<file path="config.mk">
export PLATFORM = asap7
export DESIGN_NAME = if_id_pipe_reg
export DESIGN_NICKNAME = d
export VERILOG_FILES = /design/src/rtl/if_id_pipe_reg.sv
export SDC_FILE = /design/constraint.sdc
export NUM_CORES = 1
export LEC_CHECK = 0
export ABC_AREA = 1
export BUFFER_PORTS_ARGS = -buffer_cell BUFx3_ASAP7_75t_R
export CAP_MARGIN = 25
export CELL_PAD_IN_SITES_DETAIL_PLACEMENT = 2
export CELL_PAD_IN_SITES_GLOBAL_PLACEMENT = 2
export CORE_ASPECT_RATIO = 1.75
export CORE_MARGIN = 1.5
export CORE_UTILIZATION = 36
export CORNER = BC
export CTS_CLUSTER_SIZE = 10
export DETAILED_ROUTE_END_ITERATION = 8
export PLACE_DENSITY_LB_ADDON = 0.1
export SLEW_MARGIN = 10
export SYNTH_ARGS = -nofsm -noshare
export SYNTH_HDL_FRONTEND = slang
export SYNTH_SLANG_ARGS = --single-unit
</file>
<file path="constraint.sdc">
# times in ps, capacitances in fF
create_clock -name clk -period 160 [get_ports clk]
set_input_delay 8 -clock clk [delete_from_list [all_inputs] [get_ports clk]]
set_output_delay 8 -clock clk [all_outputs]
set_load 0.5 [all_outputs]
</file>
<file path="src/rtl/if_id_pipe_reg.sv">
// IF->ID pipeline register: PC/instruction pair with valid/ready handshake,
// synchronous flush and an optional 2-entry skid buffer that registers in_ready.
module if_id_pipe_reg #(
    parameter int                 PC_W      = 32,
    parameter int                 INSTR_W   = 32,
    parameter logic [PC_W-1:0]    RESET_PC  = PC_W'(32'h3000),
    parameter logic [INSTR_W-1:0] NOP_INSTR = '0,
    parameter bit                 SKID_EN   = 1'b1
) (
    input  logic               clk,
    input  logic               rstn,
    input  logic               flush,
    input  logic               in_valid,
    output logic               in_ready,
    input  logic [PC_W-1:0]    in_pc,
    input  logic [INSTR_W-1:0] in_instr,
    output logic               out_valid,
    input  logic               out_ready,
    output logic [PC_W-1:0]    out_pc,
    output logic [INSTR_W-1:0] out_instr,
    output logic [1:0]         occupancy
);

    typedef enum logic [1:0] {
        EMPTY = 2'd0,
        BUSY  = 2'd1,
        FULL  = 2'd2
    } state_t;

    state_t               state_reg;
    logic [PC_W-1:0]      main_pc_reg;
    logic [INSTR_W-1:0]   main_instr_reg;
    logic                 main_valid_reg;
    logic [PC_W-1:0]      skid_pc_reg;
    logic [INSTR_W-1:0]   skid_instr_reg;
    logic                 skid_valid_reg;

    logic accept;
    logic consume;

    assign accept  = in_valid & in_ready;
    assign consume = main_valid_reg & out_ready;

    // With the skid buffer, ready depends only on state so ID stall never reaches IF combinationally.
    generate
        if (SKID_EN) begin : g_skid_ready
            assign in_ready = (state_reg != FULL);
        end else begin : g_pass_ready
            assign in_ready = !main_valid_reg || out_ready;
        end
    endgenerate

    always_ff @(posedge clk or negedge rstn) begin
        if (!rstn) begin
            state_reg      <= EMPTY;
            main_pc_reg    <= RESET_PC;
            main_instr_reg <= NOP_INSTR;
            main_valid_reg <= 1'b0;
            skid_pc_reg    <= '0;
            skid_instr_reg <= '0;
            skid_valid_reg <= 1'b0;
        end else if (flush) begin
            // main_pc_reg deliberately keeps its last value
            state_reg      <= EMPTY;
            main_instr_reg <= NOP_INSTR;
            main_valid_reg <= 1'b0;
            skid_valid_reg <= 1'b0;
        end else begin
            case (state_reg)
                EMPTY: begin
                    if (accept) begin
                        state_reg      <= BUSY;
                        main_pc_reg    <= in_pc;
                        main_instr_reg <= in_instr;
                        main_valid_reg <= 1'b1;
                    end
                end
                BUSY: begin
                    if (accept && consume) begin
                        main_pc_reg    <= in_pc;
                        main_instr_reg <= in_instr;
                    end else if (accept && SKID_EN) begin
                        state_reg      <= FULL;
                        skid_pc_reg    <= in_pc;
                        skid_instr_reg <= in_instr;
                        skid_valid_reg <= 1'b1;
                    end else if (consume) begin
                        state_reg      <= EMPTY;
                        main_valid_reg <= 1'b0;
                    end
                end
                FULL: begin
                    if (consume) begin
                        state_reg      <= BUSY;
                        main_pc_reg    <= skid_pc_reg;
                        main_instr_reg <= skid_instr_reg;
                        skid_valid_reg <= 1'b0;
                    end
                end
                default: begin
                    state_reg      <= EMPTY;
                    main_valid_reg <= 1'b0;
                    skid_valid_reg <= 1'b0;
                end
            endcase
        end
    end

    assign out_valid = main_valid_reg;
    assign out_pc    = main_pc_reg;
    assign out_instr = main_valid_reg ? main_instr_reg : NOP_INSTR;
    assign occupancy = 2'(main_valid_reg) + 2'(skid_valid_reg);

endmodule

</file>
# Word-level counts from Yosys, hierarchy flattened

Cells that the tools add are included.

Register bits after elaboration: 132
Bits of input ports: 69
Output and inout bits: 68
Word-level logic and storage cells: 64

Add/sub/neg operators: 1
Equal/unequal tests: 16
Muxes and demuxes: 26
Bitwise operators: 4
Reduce and logical (&&, ||, !) cells: 10

Operators by type and width:

| cell               | number |
|---|---|
| $mux 32            | 8 |
| $pmux 32 s3        | 2 |
| $ne 3x3->1 const B | 7 |
| $reduce_and 4->1   | 4 |
| $mux 2             | 6 |
| $ne 2x2->1 const B | 6 |
| $reduce_and 5->1   | 2 |
| $mux 1             | 7 |
| $pmux 1 s3         | 2 |
| $pmux 2 s3         | 1 |
| $ne 4x4->1 const B | 1 |
| $reduce_bool 4->1  | 1 |
| $reduce_bool 3->1  | 1 |
| $add 1x1->2        | 1 |
| $and 1x1->1        | 2 |
| $eq 2x1->1 const B | 1 |
| $eq 2x2->1 const B | 1 |
| $logic_not 2->1    | 1 |
| $not 1->1          | 2 |
| $logic_and 1x1->1  | 1 |

# Depth between registers and ports, before layout

Word-level depth: 6
Mapped depth: 9
Mapped depth without buffers: 6

# Worst setup path after synthesis

OpenSTA, ideal clock, no wires.

Path kind: reg-to-reg
Start: reg main_valid_reg (netlist: out_valid)
End: reg main_pc_reg[0] (netlist: out_pc[0])
Setup time: 14.9 ps
Arrival: 167.4 ps
Required time: 145.1 ps
Path slack: -22.3 ps
Stages on the path, launching flop included: 9
Buffers on the path: 2
Period minus slack after synthesis: 182.3 ps
Cell sequence: DFFASRHQNx1 BUFx12f INVx8 NAND2x2 NOR2x2 OAI21x1 BUFx6f OAI21x1 NAND2x2

Cells in the longest elaborated chain, start to end: 4
Elaborated cells on any way between the ends: 5
Those cells by class: eq/ne: 2; bitwise: 1; reduce/logical: 2

RTL lines:

| element                        | line | source |
|---|---|---|
| start, declared                | 33   | `logic main_valid_reg;` |
| start signal, assigned         | 58   | `main_valid_reg <= 1'b0;` |
| start signal, assigned         | 66   | `main_valid_reg <= 1'b0;` |
| start signal, assigned         | 75   | `main_valid_reg <= 1'b1;` |
| $and 1x1->1 (*)                | 42   | `assign consume = main_valid_reg & out_ready;` |
| $logic_and 1x1->1              | 79   | `if (accept && consume) begin` |
| $ne 2x2->1 (no line)           | n/a  |  |
| $reduce_and 5->1 (no line) (*) | n/a  |  |
| end signal, assigned           | 73   | `main_pc_reg <= in_pc;` |
| end signal, assigned           | 80   | `main_pc_reg <= in_pc;` |
| end signal, assigned           | 95   | `main_pc_reg <= skid_pc_reg;` |
| end, declared                  | 31   | `logic [PC_W-1:0] main_pc_reg;` |

Every way passes the cells marked *; elsewhere a longest branch is shown, timed or not.
A chain may end at the register's enable or synchronous reset.

# Worst setup path after layout

Start: reg state_reg[0]
End: reg skid_instr_reg[27]

Cells in the longest elaborated chain, start to end: 5
Elaborated cells on any way between the ends: 6
Those cells by class: eq/ne: 2; bitwise: 2; reduce/logical: 2

RTL lines:

| element                        | line | source |
|---|---|---|
| start, declared                | 30   | `state_t state_reg;` |
| start signal, assigned         | 55   | `state_reg <= EMPTY;` |
| start signal, assigned         | 64   | `state_reg <= EMPTY;` |
| start signal, assigned         | 72   | `state_reg <= BUSY;` |
| $ne 2x2->1                     | 47   | `assign in_ready = (state_reg != FULL);` |
| $and 1x1->1                    | 41   | `assign accept = in_valid & in_ready;` |
| $logic_and 1x1->1              | 79   |  |
| $not 1->1 (no line)            | n/a  |  |
| $reduce_and 4->1 (no line) (*) | n/a  |  |
| end signal, assigned           | 85   | `skid_instr_reg <= in_instr;` |
| end, declared                  | 35   | `logic [INSTR_W-1:0] skid_instr_reg;` |

Marked as above.

==> results.cfg <==
[critical_path]
critPathCaptureType = flop
arrival_ps = 250
startpoint_type = flop
crit_fanout = 8
required_ps = 211
crit_type = reg -> reg

[clock_tree]
path_clk_slew_ps = 10
clk_latency_ps = 60
cts_max_path_buffers = 2
tritoncts = built
cts.sinks = 132
h-tree-depth = 4
cts_buffers = 17
root_buffer = BUFx8

[drt]
routedWlPerCell_um = 2.36
drtAntennaViolNets = 0
drt_iter0_drc = 101
drt_pass1_iterations = 4
viasPerCell = 5.94
vias = 9736
drc = 0
wl_mm = 3.88

[timing]
worst_slew_pin_slew_ps = 113
timing.final.crit_share_pct = 124
slew-limit-headroom_pct = 64.7
final_hold_viol_count = 0
slew_viol_final = 0
fmax_ghz = 5.02
grt_setup_unrepaired = true
clock_skew_ps = 4.22
period_needed_ps = 199
whs_ps = 5.44
setup_viol = 168
setup_slack_ps = -39.1

[placed_design]
place_congestion = 0.531
place_area_um2 = 147
placed_cells = 1287
place_hpwl_mm = 2.11
place_ws_ps = -26.8
port_buffers = 136

[global_routing]
grt_pass1_wl_mm = 5.92
grt_usage_pct = 10.4
grt_max_degree = 33
gr-total-overflow = 0
grt_pass1_vias = 10200

[pwr]
ir_drop_mv = 9.57
powerDensity_nw_per_um2 = 33600
power_frac_comb_pct = 38.5
p_int_mw = 4.17
leakagePower_nw = 117
switching_share_pct = 34.9
power_frac_seq_pct = 32.5
p_switching_mw = 2.24
clkPwrFrac_pct = 28.9

[finish]
n_antenna_cell = 0
finalInstanceArea_um2 = 191
instances_no_fill = 1640
drive_above_1_share_pct = 49.1
finalNetCount = 1518
final_util_pct = 57.3
area_delta_synth_final_pct = 57.0

[logic_synthesis]
synth_fa_ha_area_share_pct = 0
synth-simple-area-share_pct = 26.6
synth_cell_types = 26
synthCells = 826
ys_ff_latch = 132
synth_comb_area_leader = simple AND/OR/NAND/NOR gates
avgSynthCellArea_um2 = 0.147
synth_xor_xnor_area_share_pct = 0.132
netlist_area_um2 = 122
yosysSeqAreaShare_pct = 41.1
yosys_warnings = 1
synth-compound-area-share_pct = 22.1

[floorplan]
die_x_um = 16.9
start_util_pct = 36.5
coreArea_um2 = 333
rows = 89
dieArea_um2 = 462
io_pins = 137
fp.dieH_um = 27.3

[status]
violations = setup timing
outcome = finished with violations

[min_path]
hp-class = in -> reg

[job]
drv_cap = 0
[layout make-up]
type / count / area (µm²)
tie cells: 132 / 5.77
well taps: 178 / 5.19
flip-flops and latches: 132 / 50.0
repair buffers: 532 / 53.4
clock inverters: 5 / 0.408
multi-input cells: 526 / 64.2
inverters: 108 / 5.03
fillers: 2284 / 142
clock buffers: 27 / 7.03
[cell usage in the layout, fill, tap and decap left out, drive strengths merged, types with 2 or more instances in the layout]
cell and count:
NAND2 202, AO21 33, NAND3 34, AOI21 7, DFFASRHQN 132, NOR2 46, TIEHI 132, BUF 559
NOR3 2, OAI21 198, INV 113
[kinds of logic after synthesis]
| family | count (synthesis) |
|---|---|
| simple gates | 285 |
| compound gates | 239 |
| buf+inv | 168 |
| flops | 132 |
| xor+xnor | 1 |
| other cells | 1 |
[stage by stage]
stage / total power, mW / TNS, ps
floorplan: 3.46 / -2176
global placement: 3.99 / -2740
detailed placement: 4.02 / -2990
CTS: 6.32 / -4403
global route: 6.62 / -5944
finish: 6.42 / -4973
[power by group through the flow]
stage          Clock (mW)  Combinational (mW)  Sequential (mW)
2_1_floorplan           0                1.40             2.05
3_3_place_gp            0                1.90             2.09
3_5_place_dp            0                1.92             2.10
4_1_cts              1.88                2.37             2.07
5_1_grt              1.92                2.59             2.12
6_report             1.86                2.47             2.09
[worst max-delay path, cell delays in order (launching register included)]
cell	delay, ps
DFFASRHQNx1	43
BUFx6f	17
BUFx6f	13
NOR2x2	13
NAND3x2	17
NOR2x2	18
BUFx6f	23
BUFx12f	19
NAND2x2	11
OAI21x1	9
[layer usage]
metal | up-vias | global-route usage [%] | wire length, µm
M7 | - | 0 | 0
M6 | 0 | 0 | 0
M5 | 0 | 2.48 | 91
M4 | 78 | 2.37 | 199
M3 | 316 | 25.8 | 2320
M2 | 5644 | 19.1 | 1270
M1 | 3698 | - | -
[synthesized netlist by cell type]
library cell	number	area, µm²
INVx1	101	4.42
NOR2x1	39	3.41
INVx2	3	0.175
OR4x1	1	0.102
NOR2x2	6	0.875
BUFx4f	9	1.05
NAND2x2	77	11.2
INVx4	2	0.175
AOI21x1	7	0.816
NOR3x1	2	0.321
OAI21x1	198	23.1
DFFASRHQNx1	132	50.0
INVx3	1	0.0729
BUFx12f	7	1.84
BUFx4	1	0.102
AND2x2	1	0.0875
NAND3x1	34	5.45
OA21x2	1	0.102
BUFx6f	12	1.75
INVx8	1	0.146
BUFx2	18	1.31
AO21x1	33	2.89
TIEHIx1	1	0.0437
BUFx3	13	1.14
XOR2x2	1	0.160
NAND2x1	125	10.9
[timing repair]
action	in CTS	in global routing
cloned	21	0
setup buffers	32	7
pin swaps	60	85
hold buffers	266	0
hold endpoints to repair	262	0
endpoints found under the setup margin	168	168
gates resized for setup	141	45
[final timing paths]
kind	start	endpoint	slack, ps	depth (start not counted)
max	state_reg[0]$_DFFE_PN0P_	skid_instr_reg[27]$_DFFE_PN0P_	-39	9
min	in_pc[22]	skid_pc_reg[22]$_DFFE_PN0P_	5	6
max reg2reg	state_reg[0]$_DFFE_PN0P_	skid_instr_reg[27]$_DFFE_PN0P_	-39	9
min reg2reg	skid_instr_reg[16]$_DFFE_PN0P_	skid_instr_reg[16]$_DFFE_PN0P_	38	1
max in group asynchronous	rstn	skid_pc_reg[6]$_DFFE_PN0P_	71	7
min in group asynchronous	rstn	state_reg[1]$_DFFE_PN0P_	11	6
Power figures use the tool's default switching activity.
